--- config.mk ---
export PLATFORM = asap7
export DESIGN_NAME = sysreg_spr_update
export DESIGN_NICKNAME = d
export VERILOG_FILES = /design/src/rtl/sysreg_spr_pkg.sv /design/src/rtl/sysreg_spr_update_alu.sv /design/src/rtl/sysreg_spr_update.sv
export SDC_FILE = /design/constraint.sdc
export NUM_CORES = 1
export LEC_CHECK = 0
export BUFFER_PORTS_ARGS = -buffer_cell BUFx4_ASAP7_75t_R
export CAP_MARGIN = 0
export CORE_MARGIN = 1.2
export CORE_UTILIZATION = 45
export CORNER = BC
export CTS_CLUSTER_DIAMETER = 30
export DETAILED_ROUTE_END_ITERATION = 12
export GPL_ROUTABILITY_DRIVEN = 0
export PLACE_DENSITY = 0.78
export SLEW_MARGIN = 20
export SYNTH_ARGS = -nofsm -noshare
export SYNTH_HDL_FRONTEND = slang
export SYNTH_SLANG_ARGS = --single-unit
--- constraint.sdc ---
# times in ps, capacitances in fF
create_clock -name iCLOCK -period 520 [get_ports iCLOCK]
set_input_delay 78 -clock iCLOCK [delete_from_list [all_inputs] [get_ports iCLOCK]]
set_output_delay 78 -clock iCLOCK [all_outputs]
set_load 10 [all_outputs]
--- src/rtl/sysreg_spr_pkg.sv ---
// Shared encodings for the SPR update controller: execute-unit stack commands
// and the controller's FSM states.
package sysreg_spr_pkg;

  typedef enum logic [1:0] {
    SPR_CMD_WRITE = 2'b00,
    SPR_CMD_PUSH  = 2'b01,
    SPR_CMD_POP   = 2'b10,
    SPR_CMD_ADD   = 2'b11
  } spr_cmd_e;

  typedef enum logic [1:0] {
    SPR_ST_IDLE   = 2'd0,
    SPR_ST_ENTRY  = 2'd1,
    SPR_ST_RETURN = 2'd2
  } spr_state_e;

endpackage

--- src/rtl/sysreg_spr_update_alu.sv ---
// Combinational base selection (forwarding the pending write), next-SPR arithmetic
// and optional stack-limit comparison (SYSREG_SPR_LIMIT_CHECK_EN).
module sysreg_spr_update_alu
  import sysreg_spr_pkg::*;
#(
  parameter int N          = 32,
  parameter int WORD_BYTES = 4
) (
  input  logic         i_regist_req,
  input  logic [N-1:0] i_regist_data,
  input  logic [N-1:0] i_spr_info,
  input  logic [1:0]   i_cmd,
  input  logic [N-1:0] i_data,
  input  logic [N-1:0] i_limit_low,
  input  logic [N-1:0] i_limit_high,
  output logic [N-1:0] o_base,
  output logic [N-1:0] o_next,
  output logic         o_out_of_range
);

  localparam logic [N-1:0] LP_STEP = N'(WORD_BYTES);

  always_comb begin
    o_base = i_regist_req ? i_regist_data : i_spr_info;
    o_next = o_base;
    case (i_cmd)
      SPR_CMD_WRITE: o_next = i_data;
      SPR_CMD_PUSH:  o_next = o_base - LP_STEP;
      SPR_CMD_POP:   o_next = o_base + LP_STEP;
      // The offset is already N bits wide, so sign extension is the identity here.
      SPR_CMD_ADD:   o_next = o_base + i_data;
      default:       o_next = o_base;
    endcase
  end

`ifdef SYSREG_SPR_LIMIT_CHECK_EN
  assign o_out_of_range = (i_cmd != SPR_CMD_WRITE) &&
                          ((o_next < i_limit_low) || (o_next > i_limit_high));
`else
  logic w_unused_limits;
  assign w_unused_limits = ^{i_limit_low, i_limit_high};
  assign o_out_of_range  = 1'b0;
`endif

endmodule

--- src/rtl/sysreg_spr_update.sv ---
// SPR update controller: turns stack commands and interrupt entry/return into a
// single-cycle SPR write, with a one-deep user SPR shadow. Option: SYSREG_SPR_LIMIT_CHECK_EN.
module sysreg_spr_update
  import sysreg_spr_pkg::*;
#(
  parameter int N          = 32,
  parameter int WORD_BYTES = 4
) (
  input  logic         iCLOCK,
  input  logic         inRESET,
  input  logic         iRESET_SYNC,
  input  logic         iEXE_VALID,
  input  logic [1:0]   iEXE_CMD,
  input  logic [N-1:0] iEXE_DATA,
  output logic         oEXE_BUSY,
  input  logic         iIRQ_ENTRY,
  input  logic [N-1:0] iIRQ_KERNEL_SP,
  input  logic         iIRQ_RETURN,
  input  logic [N-1:0] iLIMIT_LOW,
  input  logic [N-1:0] iLIMIT_HIGH,
  input  logic [N-1:0] iSPR_INFO_DATA,
  output logic         oREGIST_REQ,
  output logic [N-1:0] oREGIST_DATA,
  output logic         oSHADOW_VALID,
  output logic         oIRQ_NEST,
  output logic         oFAULT,
  output logic [1:0]   oDEBUG_STATE
);

  spr_state_e   r_state, w_state_next;
  logic         r_shadow_valid;
  logic [N-1:0] r_shadow;
  logic         r_req, r_nest, r_fault;
  logic [N-1:0] r_data;
  logic [N-1:0] w_base, w_next;
  logic         w_out_of_range, w_idle, w_fsm_req;
  logic         w_entry_ok, w_ret_ok, w_nest, w_cmd_ok;

  sysreg_spr_update_alu #(.N(N), .WORD_BYTES(WORD_BYTES)) u_alu (
    .i_regist_req   (oREGIST_REQ),
    .i_regist_data  (oREGIST_DATA),
    .i_spr_info     (iSPR_INFO_DATA),
    .i_cmd          (iEXE_CMD),
    .i_data         (iEXE_DATA),
    .i_limit_low    (iLIMIT_LOW),
    .i_limit_high   (iLIMIT_HIGH),
    .o_base         (w_base),
    .o_next         (w_next),
    .o_out_of_range (w_out_of_range)
  );

  // Handshake: a command is consumed on any edge where iEXE_VALID=1 and oEXE_BUSY=0
  // (and no flush); while busy the execute unit must hold the command.
  assign w_idle     = (r_state == SPR_ST_IDLE) && !iRESET_SYNC;
  assign w_entry_ok = w_idle && iIRQ_ENTRY && !r_shadow_valid;
  assign w_nest     = w_idle && iIRQ_ENTRY && r_shadow_valid;
  assign w_ret_ok   = w_idle && !w_entry_ok && iIRQ_RETURN && r_shadow_valid;
  assign w_cmd_ok   = w_idle && !w_entry_ok && !w_ret_ok && iEXE_VALID;
  assign oEXE_BUSY  = (r_state != SPR_ST_IDLE) || w_entry_ok || w_ret_ok;

  // Entry/return writes are driven from the state so a same-cycle flush can kill them.
  assign w_fsm_req   = (r_state != SPR_ST_IDLE) && !iRESET_SYNC;
  assign oREGIST_REQ = r_req || w_fsm_req;

  always_comb begin
    oREGIST_DATA = r_data;
    case (r_state)
      SPR_ST_ENTRY:  oREGIST_DATA = iIRQ_KERNEL_SP;
      SPR_ST_RETURN: oREGIST_DATA = r_shadow;
      default:       oREGIST_DATA = r_data;
    endcase
  end

  always_comb begin
    w_state_next = r_state;
    case (r_state)
      SPR_ST_IDLE: begin
        if (w_entry_ok)    w_state_next = SPR_ST_ENTRY;
        else if (w_ret_ok) w_state_next = SPR_ST_RETURN;
      end
      default: w_state_next = SPR_ST_IDLE;
    endcase
    if (iRESET_SYNC) w_state_next = SPR_ST_IDLE;
  end

  always_ff @(posedge iCLOCK or negedge inRESET) begin
    if (!inRESET) begin
      r_state        <= SPR_ST_IDLE;
      r_shadow_valid <= 1'b0;
      r_shadow       <= '0;
      r_req          <= 1'b0;
      r_data         <= '0;
      r_nest         <= 1'b0;
      r_fault        <= 1'b0;
    end else begin
      r_state <= w_state_next;
      r_req   <= w_cmd_ok && !w_out_of_range;
      r_fault <= w_cmd_ok && w_out_of_range;
      r_nest  <= w_nest;
      if (w_cmd_ok && !w_out_of_range) r_data <= w_next;
      if (w_entry_ok) r_shadow <= w_base;
      if (iRESET_SYNC)                     r_shadow_valid <= 1'b0;
      else if (w_entry_ok)                 r_shadow_valid <= 1'b1;
      else if (r_state == SPR_ST_RETURN)   r_shadow_valid <= 1'b0;
    end
  end

  assign oSHADOW_VALID = r_shadow_valid;
  assign oIRQ_NEST     = r_nest;
  assign oFAULT        = r_fault;
  assign oDEBUG_STATE  = r_state;

endmodule

==> results.yml, run 1 <==
layout:
  nNetsFinal: 1715
  syn_to_final_growth_pct: 10.7
  drive_gt1_share_pct: 46.3
  fin_cells: 1692
  final-seq-area_sq_um: 26.2
  insertedDiodeCount: 0
  multiInputGateArea_sq_um: 132
  nFillCells: 1854
route:
  antenna_left: 0
  routed.top_layer: "M6"
  post-route-drc-count: 0
  avgViaCountPerCell: 8.61
  firstDrtPassIters: 6
  routed_wl_um: 4690
  vias: 14600
  drtIter0Drc: 403
  wl_per_cell_um: 2.77
  wl_m3_um: 2390
  wl_m2_um: 1490
  m4_length_um: 686
pwr:
  p_switching_uw: 730
  p_per_area_nw_per_um2: 8480
  switching_share_pct: 46.2
  p_leak_uw: 0.114
  pwr-share-comb_pct: 70.7
  clkPwrFrac_pct: 10.0
  intPower_uw: 851
  p_seq_share_pct: 19.2
  ir_drop_mv: 2.44
die:
  die_w_um: 21.7
  start_util_pct: 45.6
  die_h_um: 21.7
  rows: 71
  dieArea_sq_um: 473
  pin_count: 207
  core_area_sq_um: 370
clock_tree:
  cts_hold_buf: 0
  cts_setup_buffers: 0
  numCtsBuffers: 9
  worstSkewPairLatency_ps: 50
  h-tree-depth: 3
  clock-sinks: 69
  cts_root_buf: "BUFx4"
  clock_path_buffers: 2
  cts.clk_slew.worst_paths_ps: 18
  cts_resized: 0
  cts_tree: "done"
timing:
  setup_tns_ps: 0
  period_needed_ps: 489
  rsz0062_at_grt: "false"
  worst_pin_slew_ps: 187
  fin_skew_ps: 3.50
  hold_viol: 0
  setup_viol: 0
  fin_crit_sh_pct: 94.0
  final_max_slew_viol_count: 0
  fmax_mhz: 2050
  slew_headroom_pct: 41.6
hold_path:
  min_path_type: "in2async"
placed_design:
  hpwlAfterDp_um: 3660
  place_inst: 1676
  portBuffers: 141
setup_path:
  worstPathArrival_ps: 525
  reg2reg_setup_slack_ps: 31
  r2r-end: "r_data[20]$_DFFE_PN0P_"
  critPathKind: "reg2reg"
  crit_required_ps: 557
  startpoint_type: "register"
  end_kind: "register"
  crit_fanout: 24
  ff2ff_path_depth: 15
  rr_startpoint: "oDEBUG_STATE[0]$_DFFE_PN0P_"
outcome:
  status: "completed"
synthesis:
  synth.top_cells.by_count: "AO21x1, NOR2x1, AND2x2"
  synth_top_cell_area_share_pct: 15.5
  ys_ff_latch: 69
  synth_ff_type: "DFFASRHQNx1"
  async_flop_share_pct: 100
  synth.distinct_cells: 48
  netlist_instances: 1405
  synth_warnings: 1
  synth_largest_area_cell: "DFFASRHQNx1"
  synth_area_sq_um: 168
  synth.avg_cell_area_sq_um: 0.120
  yosysSeqAreaShare_pct: 15.5
  synthTopCellsByArea: "DFFASRHQNx1, AO21x1, NOR2x1"
global_route:
  grt_pass1_wl_um: 7010
  grt_max_degree: 70
  grt_usage_pct: 11.5
  grt-ovfl-total: 0
  first_global_vias: 12700
job:
  drv_cap: 0
-- final cells by class --
class	count	share of cell area [%]
clock buffer	12	0.782
clock inverter	4	0.188
inverter	64	1.52
multi-input combinational	1166	70.6
sequential	69	14.0
tap	142	2.22
tie	70	1.64
timing repair buffer	165	9.00
-- kinds of logic (layout without fill, tap and decap cells) --
family / after synthesis / in the layout / share of synthesized area [%]
adder cells (fa/ha/maj): 31 / 31 / 2.50
buffers and inverters: 168 / 245 / 6.38
AO/OA/AOI/OAI: 484 / 484 / 36.8
AND/OR/NAND/NOR: 566 / 566 / 30.7
other: 2 / 70 / 0.0519
XOR/XNOR: 85 / 85 / 8.11
flip-flops: 69 / 69 / 15.5
-- per-layer routing --
layer  vias to the layer above  global-route usage [%]
M3                        1231                    24.9
M6                           0                       0
M1                        5273                       -
M2                        7946                    25.5
M4                         116                    3.06
M7                           -                       0
M5                           2                    2.14
-- registers in the layout, summed over array words and instances (netlist names) --
name / count
oDEBUG_STATE: 2
oIRQ_NEST: 1
oSHADOW_VALID: 1
r_data: 32
r_req: 1
r_shadow: 32
-- power groups by stage --
stage / logic (uW) / clock network [uW] / registers [uW]
after floorplan: 941 / 0 / 301
after global placement: 1100 / 0 / 308
after detailed placement: 1110 / 0 / 308
after CTS: 1110 / 159 / 304
after global routing: 1150 / 163 / 307
final: 1120 / 159 / 304
-- worst max path at each step --
stage / startpoint / to / depth (start not counted)
final: oDEBUG_STATE[0]$_DFFE_PN0P_ / r_data[20]$_DFFE_PN0P_ / 15
after global routing: oDEBUG_STATE[0]$_DFFE_PN0P_ / r_data[20]$_DFFE_PN0P_ / 15
after CTS: oDEBUG_STATE[0]$_DFFE_PN0P_ / r_data[20]$_DFFE_PN0P_ / 15
after detailed placement: iRESET_SYNC / r_data[20]$_DFFE_PN0P_ / 16
after global placement: iRESET_SYNC / r_data[20]$_DFFE_PN0P_ / 16
after floorplan: iEXE_CMD[0] / r_data[20]$_DFFE_PN0P_ / 16
-- cells in the final DEF (no fill, tap or decap), types with 15 or more instances in the layout --
master	synthesis	routed
AO31x2	15	15
NAND2x1	90	90
INVx1	62	62
BUFx4	0	150
BUFx3	6	19
OR3x1	42	42
AO21x1	120	120
OAI21x1	38	38
OA31x2	44	44
OR2x2	88	88
OA22x2	17	17
AND2x2	114	114
AOI21x1	33	33
OA21x2	87	87
MAJx2	29	29
AO32x1	16	16
TIEHIx1	1	69
XNOR2x2	65	65
OA211x2	43	43
AND3x1	37	37
NOR2x1	120	120
AO221x1	29	29
XOR2x2	18	18
OR4x1	24	24
DFFASRHQNx1	69	69
-- stage by stage --
step                utilization (%)  worst slack, ps  total power (uW)  hold WS, ps  area [sq um]
floorplan                         -             72.0              1240         39.0           171
global placement               50.0             7.15              1410         41.5           185
detailed placement             50.0             4.16              1420         42.6           185
CTS                            50.5             41.4              1570         41.6           186
global route                   50.5             21.2              1620         33.5           186
finish                         50.5             31.2              1580         36.8           186
-- critical path: stages (launching register included) --
cell         delay, ps
DFFASRHQNx1         55
AO21x2              32
AND2x4              29
INVx3               29
OR2x2               23
OA31x2              34
INVx1               21
FAx1                45
AND5x1              42
AOI211x1            16
OA31x2              26
AO22x1              27
XNOR2x2             24
OA22x2              16
AO221x1             24
OA21x2              17
Power figures use the tool's default switching activity.
==> inputs of run 2 (changes only) <==
Settings changed: PLACE_DENSITY 0.78 to 0.68, REMOVE_ABC_BUFFERS set to 1.
==> results.yml, run 2 (synthesis gave the netlist of run 1 again) <==
outcome:
  status: "completed"
timing:
  fmax_mhz: 2060
  slew_headroom_pct: 46.5
  worst_pin_slew_ps: 171
  final_max_slew_viol_count: 0
  hold_viol: 0
  fin_crit_sh_pct: 93.4
  period_needed_ps: 486
  fin_skew_ps: 3.92
  setup_viol: 0
  rsz0062_at_grt: "false"
pwr:
  ir_drop_mv: 2.56
  power_uw: 1590
  pwr-share-comb_pct: 70.0
  p_per_area_nw_per_um2: 8510
  p_seq_share_pct: 19.0
  switching_share_pct: 45.3
  intPower_uw: 870
  p_leak_uw: 0.115
  p_switching_uw: 721
  clkPwrFrac_pct: 11.0
layout:
  finish.utilization_pct: 50.6
  final_common_cell: "BUFx4"
  insertedDiodeCount: 0
  nFillCells: 2014
  drive_gt1_share_pct: 46.4
  nNetsFinal: 1718
  syn_to_final_growth_pct: 11.0
  fin_cells: 1695
  final_cell_mix: "BUFx4, AO21x1, NOR2x1"
setup_path:
  critPathKind: "reg2reg"
  crit_required_ps: 557
  crit_fanout: 53
  worstPathArrival_ps: 523
  ff2ff_path_depth: 14
  end_kind: "register"
  startpoint_type: "register"
die:
  pin_count: 207
  die_w_um: 21.7
  die_h_um: 21.7
  dieArea_sq_um: 473
  core_area_sq_um: 370
  start_util_pct: 45.6
  rows: 71
placed_design:
  hpwlAfterDp_um: 3590
  place_inst: 1679
  portBuffers: 141
clock_tree:
  cts_setup_buffers: 0
  clock-sinks: 69
  cts_tree: "done"
  cts_root_buf: "BUFx4"
  cts.clk_slew.worst_paths_ps: 20
  worstSkewPairLatency_ps: 50
  cts_hold_buf: 0
  numCtsBuffers: 9
  cts_resized: 0
  h-tree-depth: 3
  clock_path_buffers: 2
global_route:
  grt_max_degree: 70
  grt_usage_pct: 11.8
  first_global_vias: 12800
  grt-ovfl-total: 0
  grt_pass1_wl_um: 7090
route:
  avgViaCountPerCell: 8.52
  firstDrtPassIters: 4
  post-route-drc-count: 0
  vias: 14400
  wl_per_cell_um: 2.80
  routed_wl_um: 4740
  antenna_left: 0
  drtIter0Drc: 358
hold_path:
  min_path_cells: 1
  min_path_type: "reg2reg"
job:
  drv_cap: 0
==> run 2: layout make-up <==
type	instances	area (sq um)	area share [%]
Clock inverter	3	0.277	0.148
Tie cell	70	3.06	1.64
Timing Repair Buffer	168	17.1	9.14
Clock buffer	13	1.79	0.959
Multi-Input combinational cell	1166	132	70.4
Tap cell	142	4.14	2.21
Inverter	64	2.84	1.52
Sequential cell	69	26.2	14.0
==> run 2: path summary, 6_finish.rpt <==
check,start,end,slack [ps]
max in group asynchronous,inRESET,r_shadow[5]$_DFFE_PN0P_,429
worst max-delay path,oDEBUG_STATE[1]$_DFFE_PN0P_,r_data[28]$_DFFE_PN0P_,34
worst min-delay path,r_data[15]$_DFFE_PN0P_,r_data[15]$_DFFE_PN0P_,41
min in group asynchronous,inRESET,r_shadow[28]$_DFFE_PN0P_,47
worst max register to register,oDEBUG_STATE[1]$_DFFE_PN0P_,r_data[28]$_DFFE_PN0P_,34
worst min register to register,r_data[15]$_DFFE_PN0P_,r_data[15]$_DFFE_PN0P_,41
==> run 2: power groups by stage <==
stage | Clock [uW] | Combinational (uW) | Sequential (uW)
2_1_floorplan | 0 | 923 | 308
3_3_place_gp | 0 | 1100 | 306
3_5_place_dp | 0 | 1110 | 307
4_1_cts | 176 | 1110 | 302
5_1_grt | 182 | 1150 | 305
6_report | 175 | 1110 | 303
==> run 2: critical path, stage by stage, from the launching register on <==
cell	delay [ps]
DFFASRHQNx1	49
BUFx6f	27
INVx1	35
BUFx3	31
AND3x1	24
OR3x1	19
AO21x1	48
NOR2x1	38
AO21x1	23
OA211x2	24
OA211x2	28
XNOR2x2	23
OA22x2	17
AO21x1	15
OA22x2	16
==> run 2: through the flow <==
step,TNS (ps),hold slack (ps),worst slack [ps],cell area (sq um)
2_1_floorplan,-7564,39.0,-243,164
3_3_place_gp,0,40.9,30.3,185
3_5_place_dp,0,41.0,28.6,185
4_1_cts,0,41.2,43.7,187
5_1_grt,0,42.3,24.6,187
6_report,0,41.4,34.3,187
==> run 2: routing by layer <==
metal	vias to the layer above	GRT usage, %	wire length (um)
M4	118	2.63	502
M3	948	25.0	2420
M6	0	0	0
M5	0	2.72	155
M1	5278	-	-
M2	8105	26.4	1660
M7	-	0	0
==> inputs of run 3 (changes only) <==
Settings changed: PLACE_DENSITY 0.68 to 0.69, SYNTH_HIERARCHICAL set to 1, SYNTH_MINIMUM_KEEP_SIZE set to 0.
==> results.yml, run 3 <==
outcome:
  status: "completed"
die:
  pin_count: 207
  die_w_um: 20.1
  dieArea_sq_um: 405
  rows: 65
  start_util_pct: 45.6
  core_area_sq_um: 310
  die_h_um: 20.1
timing:
  rsz0062_at_grt: "false"
  fmax_mhz: 2010
  period_needed_ps: 498
  slew_headroom_pct: 45.9
  setup_slack_ps: 21.7
  setup_viol: 0
  hold_viol: 0
  worst_pin_slew_ps: 173
  fin_crit_sh_pct: 95.8
  final_max_slew_viol_count: 0
  fin_skew_ps: 4.37
  setup_tns_ps: 0
clock_tree:
  cts_resized: 0
  h-tree-depth: 3
  clock_path_buffers: 2
  cts_setup_buffers: 0
  clock-sinks: 70
  cts.clk_slew.worst_paths_ps: 23
  cts_hold_buf: 0
  worstSkewPairLatency_ps: 50
  numCtsBuffers: 9
  cts_tree: "done"
  cts_root_buf: "BUFx4"
setup_path:
  worstPathArrival_ps: 535
  r2r-end: "r_data[30]$_DFFE_PN0P_"
  crit_required_ps: 556
  slowest_stage: "DFFASRHQNx1"
  reg2reg_setup_slack_ps: 22
  startpoint_type: "register"
  crit_fanout: 36
  ff2ff_path_depth: 19
  end_kind: "register"
  path_cells: "BUFx3 > BUFx6f > AND2x2 > AO21x1 > AO21x1 > AND2x2 > AOI21x1 > INVx2 > OR5x1 > AOI221x1 > AOI221x1 > OR3x1 > OA211x2 > XNOR2x1 > NAND2x1 > OA211x2 > OA21x2 > OR4x1 > OA21x2"
  rr_startpoint: "oDEBUG_STATE[0]$_DFFE_PN0P_"
  critPathKind: "reg2reg"
  max_stage_delay_ps: 49
synthesis:
  synthTopCellsByArea: "DFFASRHQNx1, AO21x1, AND2x2"
  yosysSeqAreaShare_pct: 18.8
  synth_top_cell_area_share_pct: 18.8
  yosysMostFrequentCell: "AO21x1"
  synth_area_sq_um: 141
  synth.avg_cell_area_sq_um: 0.115
  ys_ff_latch: 70
  netlist_instances: 1229
  synth.distinct_cells: 48
  async_flop_share_pct: 100
  synth_largest_area_cell: "DFFASRHQNx1"
  synth_ff_type: "DFFASRHQNx1"
  synth_warnings: 33
  synth.top_cells.by_count: "AO21x1, AND2x2, INVx1, NAND2x1, BUFx2"
global_route:
  grt_pass1_wl_um: 5740
  grt_max_degree: 71
  grt_usage_pct: 11.0
  first_global_vias: 10800
  grt-ovfl-total: 0
layout:
  insertedDiodeCount: 0
  final_cell_mix: "AO21x1, BUFx4, AND2x2"
  final_common_cell: "AO21x1"
  fin_cells: 1519
  drive_gt1_share_pct: 43.9
  final_area_sq_um: 159
  nNetsFinal: 1554
  syn_to_final_growth_pct: 12.6
route:
  firstDrtPassIters: 4
  wl_per_cell_um: 2.49
  antenna_left: 0
  post-route-drc-count: 0
  vias: 12200
  avgViaCountPerCell: 8.01
  routed_wl_um: 3790
  drtIter0Drc: 380
pwr:
  power_uw: 1380
  intPower_uw: 781
  ir_drop_mv: 1.56
  pwr-share-comb_pct: 67.3
  p_seq_share_pct: 21.2
  switching_share_pct: 43.3
  clkPwrFrac_pct: 11.5
  p_per_area_nw_per_um2: 8660
  p_leak_uw: 0.100
  p_switching_uw: 596
placed_design:
  portBuffers: 142
  place_inst: 1503
  placedInstanceArea_sq_um: 157
  hpwlAfterDp_um: 2800
  pre_cts_ws_ps: 20.7
job:
  drv_cap: 0
hold_path:
  min_path_type: "in2async"
[run 3: cell types whose count changed after synthesis, sizes merged, moves of 20 or more]
cell,change
AND2,+20
AO21,+81
NOR2,-67
OA21,-21
OA31,-44
OAI21,-24
OR2,-66
OR3,-20
OR4,+31
XNOR2,-29
XOR2,+28
[run 3: power by group through the flow]
stage	Combinational (uW)	Sequential, uW	Clock [uW]
after floorplan	748	301	0
after detailed placement	922	298	0
after global placement	917	297	0
after global routing	960	295	165
final	928	292	158
after CTS	925	292	159
[run 3: worst max path at each step]
stage                                 from                      to  slack [ps]  depth (start not counted)
3_5_place_dp                   iRESET_SYNC  r_data[22]$_DFFE_PN0P_          21                         19
5_1_grt        oDEBUG_STATE[0]$_DFFE_PN0P_  r_data[22]$_DFFE_PN0P_          17                         20
2_1_floorplan  oDEBUG_STATE[0]$_DFFE_PN0P_  r_data[22]$_DFFE_PN0P_        -326                         19
6_report       oDEBUG_STATE[0]$_DFFE_PN0P_  r_data[30]$_DFFE_PN0P_          22                         19
4_1_cts        oDEBUG_STATE[0]$_DFFE_PN0P_  r_data[22]$_DFFE_PN0P_          33                         20
3_3_place_gp                   iRESET_SYNC  r_data[22]$_DFFE_PN0P_          25                         19
[run 3: cell type report]
cell class	count	area [sq um]
fill	1723	151
multi-input combinational	968	102
sequential	70	26.5
timing repair buffer	181	18.1
tap	130	3.79
inverter	83	3.70
tie	71	3.11
clock buffer	11	1.33
clock inverter	5	0.467
[run 3: stage by stage]
step                      hold slack (ps)  utilization, %
final                                43.1            51.3
after global routing                 40.8            51.3
after CTS                            42.2            51.3
after detailed placement             49.3            50.8
after global placement               49.0            50.8
after floorplan                      47.8               -
[run 3: worst max-delay path: cells and delay by family, from the launching register on]
| family | cells | cell delay [ps] |
|---|---|---|
| buf+inv | 3 | 76 |
| compound gates | 9 | 177 |
| xor+xnor | 1 | 18 |
| simple gates | 6 | 137 |
| flops | 1 | 49 |
[run 3: kinds of logic after synthesis]
logic type / synth area share [%]
buffers and inverters: 8.94
XOR/XNOR: 9.56
AO/OA/AOI/OAI: 31.1
other: 0.0619
flip-flops: 18.8
AND/OR/NAND/NOR: 29.0
adder cells (fa/ha/maj): 2.61
[run 3: metal layers]
metal / track usage (%) / routed length, um
M2: 25.8 / 1470
M3: 22.4 / 1830
M4: 2.54 / 371
M5: 2.34 / 111
M6: 0 / 0
M7: 0 / 0
